[src/rtl/reaction_core.sv]
// rtl/reaction_core.sv - parametrised press-the-indicated-key reaction game engine
module reaction_core #(
   parameter int NKEYS     = 6,
   parameter int NDIG      = 2,
   parameter int START_WIN = 99,
   parameter int MIN_WIN   = 10,
   parameter int STEP      = 1,
   parameter int LIVES     = 3,
   parameter int START_KEY = 1
) (
   input  logic              clk,
   input  logic              rst,
   input  logic [NKEYS-1:0]  keys,
   output logic [1:0]        state,
   output logic [3:0]        target,
   output logic [4*NDIG-1:0] time_now,
   output logic [4*NDIG-1:0] window,
   output logic [4*NDIG-1:0] score,
   output logic [2:0]        lives,
   output logic              hit,
   output logic              miss
);
   localparam int W = 4*NDIG;

   // One spare digit so MIN_WIN+STEP may exceed the displayable range.
   function automatic logic [W+3:0] to_bcd(input int v);
      logic [W+3:0] r;
      int x;
      r = '0;
      x = v;
      for (int i = 0; i <= NDIG; i++) begin
         r[4*i +: 4] = 4'(x % 10);
         x = x / 10;
      end
      return r;
   endfunction

   function automatic logic [W-1:0] bcd_sub(input logic [W-1:0] a, input logic [W-1:0] b);
      logic [W-1:0] r;
      int d;
      int br;
      r  = '0;
      br = 0;
      for (int i = 0; i < NDIG; i++) begin
         d  = int'(a[4*i +: 4]) - int'(b[4*i +: 4]) - br;
         br = (d < 0) ? 1 : 0;
         if (d < 0) d = d + 10;
         r[4*i +: 4] = 4'(d);
      end
      return r;
   endfunction

   function automatic logic [W-1:0] bcd_inc(input logic [W-1:0] a);
      logic [W-1:0] r;
      logic c;
      r = a;
      c = 1'b1;
      for (int i = 0; i < NDIG; i++) begin
         if (c) begin
            if (r[4*i +: 4] == 4'd9) r[4*i +: 4] = 4'd0;
            else begin
               r[4*i +: 4] = r[4*i +: 4] + 4'd1;
               c = 1'b0;
            end
         end
      end
      return r;
   endfunction

   localparam logic [W+3:0] START_X  = to_bcd(START_WIN);
   localparam logic [W+3:0] MIN_X    = to_bcd(MIN_WIN);
   localparam logic [W+3:0] STEP_X   = to_bcd(STEP);
   localparam logic [W+3:0] FLOOR_X  = to_bcd(MIN_WIN + STEP);
   localparam logic [W-1:0] ALL9     = {NDIG{4'h9}};
   localparam logic [W-1:0] ONE_BCD  = W'(1);

   typedef enum logic [1:0] {S_IDLE = 2'b00, S_PLAY = 2'b01, S_OVER = 2'b10} state_t;

   state_t           cur, nxt;
   logic [NKEYS-1:0] s1, ks, kp, rise;
   logic [7:0]       lfsr;
   logic [3:0]       n_set, one, idx, base, cand;
   logic             evt, lose;
   logic [W-1:0]     win_dec, n_time, n_window, n_score;
   logic [3:0]       n_target;
   logic [2:0]       n_lives;
   logic             n_hit, n_miss;

   assign rise  = ks & ~kp;
   assign state = cur;

   // Several keys rising together decode to index 0, which never matches a target.
   always_comb begin
      n_set = '0;
      one   = '0;
      for (int i = 0; i < NKEYS; i++) begin
         if (rise[i]) begin
            n_set = n_set + 4'd1;
            one   = 4'(i + 1);
         end
      end
      evt = (n_set != 4'd0);
      idx = (n_set == 4'd1) ? one : 4'd0;
   end

   always_comb begin
      base = 4'((32'(lfsr) % 32'(NKEYS)) + 32'd1);
      cand = base;
      if (base == target) cand = (base == 4'(NKEYS)) ? 4'd1 : base + 4'd1;
   end

   assign win_dec = ({4'h0, window} >= FLOOR_X) ? bcd_sub(window, STEP_X[W-1:0]) : MIN_X[W-1:0];

   always_comb begin
      nxt      = cur;
      n_target = target;
      n_time   = time_now;
      n_window = window;
      n_score  = score;
      n_lives  = lives;
      n_hit    = 1'b0;
      n_miss   = 1'b0;
      lose     = 1'b0;
      case (cur)
         S_IDLE: begin
            if (evt && idx == 4'(START_KEY)) begin
               nxt      = S_PLAY;
               n_target = cand;
               n_time   = window;
            end
         end
         S_PLAY: begin
            if (evt && idx == target) begin
               n_score  = (score == ALL9) ? score : bcd_inc(score);
               n_window = win_dec;
               n_time   = win_dec;
               n_target = cand;
               n_hit    = 1'b1;
            end else if (evt || time_now == '0) begin
               lose = 1'b1;
            end else begin
               n_time = bcd_sub(time_now, ONE_BCD);
            end
            if (lose) begin
               n_miss  = 1'b1;
               n_lives = lives - 3'd1;
               if (lives == 3'd1) begin
                  nxt      = S_OVER;
                  n_target = 4'd0;
                  n_time   = '0;
               end else begin
                  n_target = cand;
                  n_time   = window;
               end
            end
         end
         S_OVER: begin
            if (evt && idx == 4'(START_KEY)) begin
               nxt      = S_IDLE;
               n_target = 4'd0;
               n_time   = START_X[W-1:0];
               n_window = START_X[W-1:0];
               n_score  = '0;
               n_lives  = 3'(LIVES);
            end
         end
         default: nxt = S_IDLE;
      endcase
   end

   always_ff @(posedge clk or posedge rst) begin
      if (rst) begin
         s1       <= '0;
         ks       <= '0;
         kp       <= '0;
         lfsr     <= 8'h01;
         cur      <= S_IDLE;
         target   <= 4'd0;
         time_now <= START_X[W-1:0];
         window   <= START_X[W-1:0];
         score    <= '0;
         lives    <= 3'(LIVES);
         hit      <= 1'b0;
         miss     <= 1'b0;
      end else begin
         s1       <= keys;
         ks       <= s1;
         kp       <= ks;
         lfsr     <= {lfsr[6:0], lfsr[7] ^ lfsr[5] ^ lfsr[4] ^ lfsr[3]};
         cur      <= nxt;
         target   <= n_target;
         time_now <= n_time;
         window   <= n_window;
         score    <= n_score;
         lives    <= n_lives;
         hit      <= n_hit;
         miss     <= n_miss;
      end
   end
endmodule

[config.mk]
export PLATFORM = asap7
export DESIGN_NAME = reaction_core
export DESIGN_NICKNAME = d
export VERILOG_FILES = /design/src/rtl/reaction_core.sv
export SDC_FILE = /design/constraint.sdc
export NUM_CORES = 1
export LEC_CHECK = 0
export ABC_CLOCK_PERIOD_IN_PS = 280
export BUFFER_PORTS_ARGS = -buffer_cell BUFx2_ASAP7_75t_R
export CORE_MARGIN = 2.5
export CORE_UTILIZATION = 55
export CORNER = BC
export CTS_BUF_LIST = BUFx2_ASAP7_75t_R BUFx4_ASAP7_75t_R BUFx8_ASAP7_75t_R
export CTS_CLUSTER_DIAMETER = 5
export DETAILED_ROUTE_END_ITERATION = 12
export MAX_ROUTING_LAYER = M5
export PLACE_DENSITY = 0.83
export SETUP_SLACK_MARGIN = 50.0
export SLEW_MARGIN = 20
export SYNTH_ARGS = -nofsm -noshare
export SYNTH_HDL_FRONTEND = slang
export SYNTH_SLANG_ARGS = --single-unit
export TNS_END_PERCENT = 10
[constraint.sdc]
# times in ps, capacitances in fF
create_clock -name clk -period 280 [get_ports clk]
set_input_delay 0 -clock clk [delete_from_list [all_inputs] [get_ports clk]]
set_output_delay 0 -clock clk [all_outputs]
set_load 2 [all_outputs]
==> results.py, run 1 <==
metrics = {
    "final_layout": {
        "syn_to_final_growth_pct": 26.1,
        "fin_util": 0.721,
        "antenna_cells": 0,
        "nets": 612,
        "stdcell_area_um2": 73.5,
        "fin_cells": 683,
        "drive_gt1_frac": 0.419,
    },
    "clocking": {
        "cts_root_buf": "BUFx2",
        "htreeDepth": 3,
        "clkTransAtPathRegs_ps": 24,
        "cts_tree": "built",
        "cts_buffers": 9,
        "cts_buffer_depth": 2,
        "cts.sinks": 60,
        "clk_latency_ps": 46,
    },
    "global_routing": {
        "grt_overflow": 0,
        "grt_usage": 0.0847,
        "grt_pass1_wl_um": 2020,
        "grt_max_degree": 46,
        "first_global_vias": 4260,
    },
    "setup_path": {
        "crit_type": "reg2reg",
        "timing.rr.start": "ks[2]",
        "crit_family": "compound AO/OA/AOI/OAI gates",
        "regToRegSetupSlack_ps": -6,
        "reg2reg_depth": 10,
        "startpoint": "ks[2]",
        "max_stage_delay_ps": 55,
        "required_ps": 313,
        "cp-end-kind": "flop",
        "cp.arrival_ps": 319,
        "path_cells": "OR4x1, OA33x2, OA211x2, OA31x2, OA211x2, BUFx6f, NOR3x2, AND3x1, XNOR2x2, NOR2x1",
        "slowest_stage": "DFFASRHQNx1",
        "r2r-end": "lives[2]",
        "cp-start-kind": "flop",
        "crit_path_max_fanout": 4,
        "cp-endpoint": "lives[2]",
        "critical_path.most_common_cell": "OA211x2",
        "cp_num_buf_inv": 1,
        "cp.depth": 10,
    },
    "logic_synthesis": {
        "ys_types": 46,
        "yosys.area.top_type_share": 0.390,
        "synth_area_leaders": "DFFASRHQNx1, AO21x1, INVx1",
        "synthAdderAreaFrac": 0.00225,
        "ys_seq_area_frac": 0.390,
        "synthArstFlopShare": 1.00,
        "synth_area_leader_cell": "DFFASRHQNx1",
        "yosys_warnings": 1,
        "synth_compound_area_frac": 0.252,
        "yosys_register_bits": 60,
        "synth_comb_area_leader": "compound AO/OA/AOI/OAI gates",
        "synth_flop_cell": "DFFASRHQNx1",
        "synth_xor_area_frac": 0.0553,
        "synthCells": 428,
        "yosys.area_share.simple": 0.226,
        "syn-cell-area_um2": 58.2,
        "syn_avg_cell_area_um2": 0.136,
    },
    "timing": {
        "tns_ps": -30.8,
        "max_freq_ghz": 3.49,
        "setup_viol": 14,
        "period_needed_ps": 286,
        "finalHoldViolations": 0,
        "period_share": 1.02,
        "finClkSkew_ps": 4.27,
        "worstMarginPinSlew_ps": 168,
        "rsz0062_at_grt": "true",
        "maxSlewViolCount": 0,
        "maxSlewHeadroom": 0.475,
        "worst_slack_ps": -6.19,
    },
    "floorplan": {
        "start_util": 0.571,
        "ios": 43,
        "die_w_um": 15.3,
        "rows": 37,
        "core_um2": 102,
        "die_area_um2": 234,
        "die_y_um": 15.3,
    },
    "place": {
        "dpl_cell_area_um2": 68.8,
        "routabilityCongestion": 0.607,
        "place.detailed.instances": 631,
        "hpwl_um": 966,
        "port_buffers": 41,
    },
    "pwr": {
        "finalPower_mw": 1.54,
        "p_per_area_nw_per_um2": 20900,
        "irDropWorstVdd_v": 0.00998,
        "p_leak_nw": 41.7,
    },
    "drt": {
        "drcViolationCount": 0,
        "wl_m2_um": 428,
        "viasPerCell": 6.80,
        "wl_m4_um": 129,
        "route.m3.wl_um": 658,
        "drt-total-wl_um": 1250,
        "num_vias": 4644,
        "drtPass1Iterations": 4,
        "antenna_left": 0,
        "drt-initial-drc-count": 128,
        "routedWlPerCell_um": 1.82,
    },
    "hold_path": {
        "hp-class": "in2async",
    },
    "run_status": {
        "violations": "setup timing",
        "status": "complete, but fails checks",
    },
    "flow_run": {
        "maxCapViolCount": 0,
    },
}
-- cell usage in the layout, fill, tap and decap left out, drive strengths merged, types with 2 or more instances in the layout --
cell         n
NAND3        3
AOI22        4
OA21        23
DFFASRHQN   60
OR4          7
AND3        24
OAI21       15
AOI21        6
AO221        7
AO222        3
OA211       17
AO21        32
AND5         3
TIEHI       60
INV         72
OR2          8
NOR3         3
AND4         6
AO211        2
AO22         6
NOR2        14
XNOR2       16
NAND2       22
BUF        130
OAI22        2
AO32         4
OA31         2
XOR2         4
AND2        23
OR3         25
-- repair_timing --
item | CTS | global route
hold endpoints to repair | 39 | 0
hold buffers | 32 | 0
pin swaps | 25 | 6
endpoints found under the setup margin | 34 | 34
resized for setup | 9 | 0
setup buffers | 3 | 1
-- layout make-up --
| cell class | instances | area (um2) |
|---|---|---|
| inverter | 67 | 3.12 |
| tie | 61 | 2.67 |
| sequential | 60 | 22.7 |
| tap | 74 | 2.16 |
| clock buffer | 11 | 1.01 |
| clock inverter | 5 | 0.423 |
| timing repair buffer | 119 | 9.64 |
| fill | 519 | 28.5 |
| multi-input combinational | 286 | 31.7 |
-- Yosys cell counts, types with 8 or more instances --
cell,n
AND2x2,21
AND3x1,24
AO21x1,31
DFFASRHQNx1,60
INVx1,58
NAND2x1,22
NOR2x1,12
OA211x2,17
OA21x2,23
OAI21x1,15
OR2x2,8
OR3x1,25
XNOR2x2,15
-- metal layers --
metal / part of all wire / GRT usage / vias up
M1: - / - / 1782
M2: 0.34 / 0.140 / 2496
M3: 0.53 / 0.140 / 318
M4: 0.10 / 0.0210 / 48
M5: 0.022 / 0.0124 / 0
M6: 0 / - / 0
M7: 0 / - / -
-- state kept, by name, indices dropped and copies added, names as in the netlist --
name      cells
target        3
kp            6
state         2
score         8
s1            6
time_now      8
window        8
miss          1
ks            6
lives         3
lfsr          8
hit           1
-- worst reg2reg max path: stages (launching register included) --
cell	delay, ps
DFFASRHQNx1	55
OR4x1	33
OA33x2	32
OA211x2	28
OA31x2	17
OA211x2	27
BUFx6f	16
NOR3x2	12
AND3x1	22
XNOR2x2	26
NOR2x1	7
-- per-stage QoR --
step | hold WS (ps) | worst slack, ps
after global routing | 7.53 | -12.1
after CTS | 8.10 | -5.72
after detailed placement | 1.18 | -8.06
after global placement | 1.10 | -5.49
after floorplan | -9.97 | -2.61
final | 10.4 | -6.19
-- power by group --
part	internal [mW]	total, mW	leakage, nW	switching (mW)
sequential	0.371	0.464	6.71	0.0929
clock	0.0856	0.217	1.01	0.132
combinational	0.424	0.857	34.0	0.433
-- cell families (layout without fill, tap and decap cells) --
logic type | Yosys count | in the layout
and+or+nand+nor | 139 | 139
AOI/OAI and AO/OA | 126 | 126
other | 2 | 61
buffers and inverters | 80 | 202
adders and majority gates | 1 | 1
xor gates and xnor gates | 20 | 20
DFF | 60 | 60
-- worst min-delay path by stage --
stage / to / slack [ps]
floorplan: s1[0] / -10
global placement: s1[3] / 1
detailed placement: s1[0] / 1
CTS: s1[3] / 8
global route: s1[3] / 8
finish: ks[1] / 10
Power figures use the tool's default switching activity.
==> inputs of run 2 (changes only) <==
--- a/config.mk
+++ b/config.mk
@@ -5,16 +5,17 @@
 export SDC_FILE = /design/constraint.sdc
 export NUM_CORES = 1
 export LEC_CHECK = 0
+export ABC_AREA = 1
 export ABC_CLOCK_PERIOD_IN_PS = 280
 export BUFFER_PORTS_ARGS = -buffer_cell BUFx2_ASAP7_75t_R
 export CORE_MARGIN = 2.5
-export CORE_UTILIZATION = 55
+export CORE_UTILIZATION = 56
 export CORNER = BC
 export CTS_BUF_LIST = BUFx2_ASAP7_75t_R BUFx4_ASAP7_75t_R BUFx8_ASAP7_75t_R
 export CTS_CLUSTER_DIAMETER = 5
 export DETAILED_ROUTE_END_ITERATION = 12
 export MAX_ROUTING_LAYER = M5
-export PLACE_DENSITY = 0.83
+export PLACE_DENSITY = 0.84
 export SETUP_SLACK_MARGIN = 50.0
 export SLEW_MARGIN = 20
 export SYNTH_ARGS = -nofsm -noshare
==> run 2 against run 1 <==
The run still ends with setup timing unresolved. Setup slack got worse by 40 ps. Combinational power rose by 39%. First-iteration DRC count rose by 0.78%. Largest cell class unchanged.
==> results.py, run 2 <==
metrics = {
    "run_status": {
        "status": "complete, but fails checks",
        "violations": "setup timing",
    },
    "logic_synthesis": {
        "synth_flop_cell": "DFFASRHQNx1",
        "yosysMostFrequentCell": "INVx1",
        "ys_types": 33,
        "yosys-top-cells-count": "INVx1, DFFASRHQNx1, NAND2x1, OAI21x1, NOR2x1",
        "syn_avg_cell_area_um2": 0.132,
        "synthArstFlopShare": 1.00,
        "synth_area_leader_cell": "DFFASRHQNx1",
        "yosys_register_bits": 60,
        "synthCells": 470,
        "synth_area_leaders": "DFFASRHQNx1, OAI21x1, NAND2x1",
        "syn-cell-area_um2": 61.8,
        "yosys.area.top_type_share": 0.368,
        "ys_seq_area_frac": 0.368,
        "yosys_warnings": 1,
    },
    "setup_path": {
        "crit_type": "reg2reg",
        "startpoint": "lfsr[6]",
        "regToRegSetupSlack_ps": -46,
        "max_stage_delay_ps": 45,
        "cp.arrival_ps": 359,
        "reg2reg_depth": 20,
        "r2r-end": "target[1]",
        "cp-start-kind": "flop",
        "cp-end-kind": "flop",
        "slowest_stage": "DFFASRHQNx1",
        "critical_path.most_common_cell": "OAI21x1",
        "required_ps": 313,
        "cp-endpoint": "target[1]",
        "path_cells": "BUFx6f, INVx5, OAI21x1, AOI21x1, NAND2x1, INVx2, NOR2x2, BUFx6f, OAI21x1, NAND2x1, NAND2x1, AOI21x1, OAI21x1, NAND2x1, OAI21x1, XOR2x2, INVx3, OAI21x1, NAND2x1, OAI21x1",
        "crit_path_max_fanout": 5,
        "timing.rr.start": "lfsr[6]",
    },
    "global_routing": {
        "first_global_vias": 4426,
        "grt_max_degree": 46,
        "grt_pass1_wl_um": 1980,
        "grt_usage": 0.0781,
        "grt_overflow": 0,
    },
    "timing": {
        "setup_viol": 34,
        "max_freq_ghz": 3.07,
        "period_needed_ps": 326,
        "finalHoldViolations": 0,
        "period_share": 1.16,
        "worstMarginPinSlew_ps": 169,
        "worst_slack_ps": -46.0,
        "finClkSkew_ps": 3.79,
        "maxSlewHeadroom": 0.471,
        "rsz0062_at_grt": "true",
        "tns_ps": -1129,
        "maxSlewViolCount": 0,
    },
    "clocking": {
        "cts_buffer_depth": 2,
        "cts.sinks": 60,
        "htreeDepth": 3,
        "clk_latency_ps": 46,
        "cts_root_buf": "BUFx2",
        "clkTransAtPathRegs_ps": 25,
        "cts_tree": "built",
        "cts_buffers": 9,
    },
    "floorplan": {
        "start_util": 0.578,
        "core_um2": 107,
        "die_y_um": 15.5,
        "ios": 43,
        "die_w_um": 15.5,
        "die_area_um2": 241,
        "rows": 38,
    },
    "final_layout": {
        "fill_cells": 549,
        "fin_cells": 743,
        "syn_to_final_growth_pct": 26.3,
        "nets": 670,
        "final_cell_mix": "BUFx2, INVx1, DFFASRHQNx1, TIEHIx1, BUFx3",
        "antenna_cells": 0,
        "final_common_cell": "BUFx2",
        "drive_gt1_frac": 0.345,
    },
    "flow_run": {
        "maxCapViolCount": 0,
    },
    "place": {
        "place.detailed.instances": 690,
        "port_buffers": 41,
        "hpwl_um": 932,
        "routabilityCongestion": 0.623,
        "place_ws_ps": -43.7,
    },
    "drt": {
        "drcViolationCount": 0,
        "drt-total-wl_um": 1160,
        "routedWlPerCell_um": 1.56,
        "antenna_left": 0,
        "num_vias": 4546,
        "viasPerCell": 6.12,
        "drt-initial-drc-count": 129,
        "drtPass1Iterations": 3,
    },
    "pwr": {
        "pwr-share-seq": 0.258,
        "p_clk_frac": 0.107,
        "irDropWorstVdd_v": 0.0122,
        "p_leak_nw": 44.3,
        "p_comb_frac": 0.635,
        "p_per_area_nw_per_um2": 24000,
        "finalPower_mw": 1.88,
        "netSwitchingPower_mw": 0.914,
        "switching_share": 0.488,
        "p_int_mw": 0.961,
    },
    "hold_path": {
        "hp-class": "in2async",
    },
}
[run 2: changes by cell type after synthesis, sizes merged, moves of 13 or more]
cell / change
AOI21: +28
INV: +21
NAND2: +36
NOR2: +31
OA211: -17
OAI21: +36
OR3: -24
XNOR2: -13
[run 2: power by group through the flow]
stage          logic [mW]  clock network [mW]  registers (mW)
6_report             1.19               0.201           0.484
5_1_grt              1.25               0.213           0.491
4_1_cts              1.20               0.203           0.483
3_5_place_dp         1.17                   0           0.492
3_3_place_gp         1.16                   0           0.489
2_1_floorplan       0.945                   0           0.473
[run 2: cell type report]
class	count	area, um2	share of cell area
multi-input cells	312	34.4	0.440
flip-flops and latches	60	22.7	0.291
repair buffers	130	10.5	0.135
inverters	88	4.30	0.0551
tie cells	61	2.67	0.0342
well taps	76	2.22	0.0284
clock buffers	10	0.831	0.0106
clock inverters	6	0.467	0.00597
[run 2: metrics by stage]
| stage | area, um2 | hold WS (ps) | utilization |
|---|---|---|---|
| CTS | 77.6 | 8.34 | 0.725 |
| global placement | 73.6 | 1.16 | 0.689 |
| detailed placement | 73.6 | 1.19 | 0.689 |
| global route | 78.1 | 7.38 | 0.731 |
| finish | 78.1 | 4.63 | 0.731 |
| floorplan | 64.4 | -9.97 | - |
[run 2: cells by family (layout without fill, tap and decap cells)]
group,after synthesis,in the layout,share of synthesized area
AOI/OAI and AO/OA,133,133,0.240
xor gates and xnor gates,18,18,0.0471
buffers and inverters,96,234,0.0806
DFF,60,60,0.368
other,2,61,0.00141
and+or+nand+nor,161,161,0.264
[run 2: layer usage]
layer / track usage / up-vias / wire (um)
M1: - / 1821 / -
M2: 0.127 / 2477 / 412
M3: 0.127 / 216 / 595
M4: 0.0206 / 32 / 121
M5: 0.0154 / 0 / 27
M6: - / 0 / 0
M7: - / - / 0
[run 2: worst min path at each step]
| stage | from | end | slack [ps] | cells past startpoint |
|---|---|---|---|---|
| finish | rst | s1[1] | 5 | 4 |
| global route | keys[1] | s1[1] | 7 | 6 |
| CTS | keys[0] | s1[0] | 8 | 6 |
| detailed placement | keys[0] | s1[0] | 1 | 1 |
| global placement | keys[3] | s1[3] | 1 | 1 |
| floorplan | keys[0] | s1[0] | -10 | 0 |
[run 2: repair_timing]
item / 4_1_cts / 5_1_grt
setup buffers: 0 / 5
setup endpoints to repair: 34 / 34
hold endpoints to repair: 39 / 0
hold buffers: 32 / 0
pin swaps: 9 / 15
resized for setup: 5 / 1
[run 2: worst max-delay path, delay by kind of cell, from the launching register on]
family	cells	cell delay, ps
buffers and inverters	5	55
XOR/XNOR	1	32
AND/OR/NAND/NOR	6	77
flip-flops	1	45
AO/OA/AOI/OAI	8	99
==> inputs of run 3 (changes only) <==
--- a/config.mk
+++ b/config.mk
@@ -8,7 +8,6 @@
 export ABC_AREA = 1
 export ABC_CLOCK_PERIOD_IN_PS = 280
 export BUFFER_PORTS_ARGS = -buffer_cell BUFx2_ASAP7_75t_R
-export CORE_MARGIN = 2.5
 export CORE_UTILIZATION = 56
 export CORNER = BC
 export CTS_BUF_LIST = BUFx2_ASAP7_75t_R BUFx4_ASAP7_75t_R BUFx8_ASAP7_75t_R
==> run 3 against run 2 <==
The run still ends with setup timing unresolved. Worst hold slack better by 2.0 ps. First-iteration DRC count is 34% lower. Sequential share of layout area stayed put. Sequential power hardly changed. Routed wire length is 8.2% lower. Sequential cell count stayed put. Largest power group unchanged.
==> results.py, run 3 (synthesis gave the netlist of run 2 again) <==
metrics = {
    "global_routing": {
        "first_global_vias": 4227,
        "grt_pass1_wl_um": 1810,
        "grt_overflow": 0,
        "grt_max_degree": 61,
        "grt_usage": 0.116,
    },
    "clocking": {
        "cts.sinks": 60,
        "cts_buffers": 9,
        "htreeDepth": 3,
        "cts_buffer_depth": 2,
        "clk_latency_ps": 47,
        "clkTransAtPathRegs_ps": 24,
        "cts_tree": "built",
        "cts_root_buf": "BUFx2",
    },
    "timing": {
        "period_share": 1.16,
        "rsz0062_at_grt": "true",
        "max_freq_ghz": 3.07,
        "worst_slack_ps": -45.8,
        "setup_viol": 34,
        "maxSlewViolCount": 0,
        "maxSlewHeadroom": 0.737,
        "worstMarginPinSlew_ps": 84.2,
        "finalHoldViolations": 0,
        "holdWs_ps": 6.64,
        "finClkSkew_ps": 4.50,
        "tns_ps": -1269,
        "period_needed_ps": 326,
    },
    "place": {
        "hpwl_um": 847,
        "place_ws_ps": -45.0,
        "port_buffers": 41,
        "routabilityCongestion": 0.616,
    },
    "drt": {
        "drtPass1Iterations": 4,
        "drt-initial-drc-count": 85,
        "drt-total-wl_um": 1060,
        "wl_m4_um": 93,
        "viasPerCell": 6.10,
        "num_vias": 4560,
        "antenna_left": 0,
        "wl_m2_um": 398,
        "drcViolationCount": 0,
        "route.m3.wl_um": 532,
        "routedWlPerCell_um": 1.42,
    },
    "floorplan": {
        "ios": 43,
        "start_util": 0.575,
        "core_um2": 107,
        "rows": 38,
        "die_w_um": 12.5,
        "die_area_um2": 156,
        "die_y_um": 12.5,
    },
    "setup_path": {
        "cp-start-kind": "flop",
        "crit_type": "reg2reg",
        "crit_path_max_fanout": 6,
        "cp-end-kind": "flop",
        "cp.arrival_ps": 358,
        "required_ps": 312,
    },
    "final_layout": {
        "syn_to_final_growth_pct": 26.3,
        "nets": 674,
        "antenna_cells": 0,
        "drive_gt1_frac": 0.346,
        "final_common_cell": "BUFx2",
        "fin_util": 0.727,
        "final_cell_mix": "BUFx2, INVx1, DFFASRHQNx1, TIEHIx1, BUFx3",
    },
    "pwr": {
        "irDropWorstVdd_v": 0.0133,
        "p_per_area_nw_per_um2": 23900,
        "p_leak_nw": 44.1,
        "finalPower_mw": 1.87,
    },
    "run_status": {
        "status": "complete, but fails checks",
        "violations": "setup timing",
    },
    "flow_run": {
        "maxCapViolCount": 0,
    },
    "hold_path": {
        "hp-class": "in2async",
    },
}
-- run 3: final timing paths --
check	end	startpoint	cells after the start	slack [ps]
min in group clk	s1[0]	keys[0]	6	9
worst min register to register	ks[3]	s1[3]	1	29
worst max register to register	window[0]	ks[1]	17	-46
max in group asynchronous	time_now[4]	rst	6	219
worst min-delay path	kp[1]	rst	6	7
worst max-delay path	window[0]	ks[1]	17	-46
-- run 3: area by class of cell --
cell class,instances,area [um2]
repair buffers,134,10.9
fillers,558,29.4
clock buffers,10,0.729
well taps,76,2.22
clock inverters,6,0.467
flip-flops and latches,60,22.7
inverters,88,4.33
multi-input cells,312,34.1
tie cells,61,2.67
-- run 3: timing repair --
action,CTS,global route
hold endpoints to repair,66,0
gates resized for setup,2,3
setup buffers,3,4
pin swaps,12,8
hold buffers,33,0
setup endpoints to repair,34,34
-- run 3: critical path, stage by stage, from the launching register on --
cell and delay (ps):
DFFASRHQNx1 53, INVx3 11, NAND2x2 13, XOR2x1 22, NAND2x2 14, NAND3x1 12
AOI21x1 15, NOR2x1 11, AOI21x1 19, NAND3x1 15, XOR2x2 29, NAND2x2 9
NOR2x2 13, NAND2x2 9, AND2x4 20, BUFx6f 16, AO21x1 18, OAI21x1 6
-- run 3: per-layer routing --
metal | part of all wire | vias to the layer above | track usage
M7 | 0 | - | -
M6 | 0 | 0 | -
M5 | 0.035 | 0 | 0.0280
M4 | 0.088 | 39 | 0.0208
M3 | 0.50 | 225 | 0.181
M2 | 0.38 | 2466 | 0.204
M1 | - | 1830 | -
-- run 3: power by group --
part           internal [mW]  total, mW  switching (mW)
clock                 0.0588      0.185           0.127
combinational          0.514       1.20           0.688
sequential             0.386      0.482          0.0960
-- run 3: per-stage QoR --
step                instances  area, um2
finish                    747       78.1
global route              747       78.1
CTS                       743       77.7
detailed placement        691       73.7
global placement          691       73.7
floorplan                 529       64.4
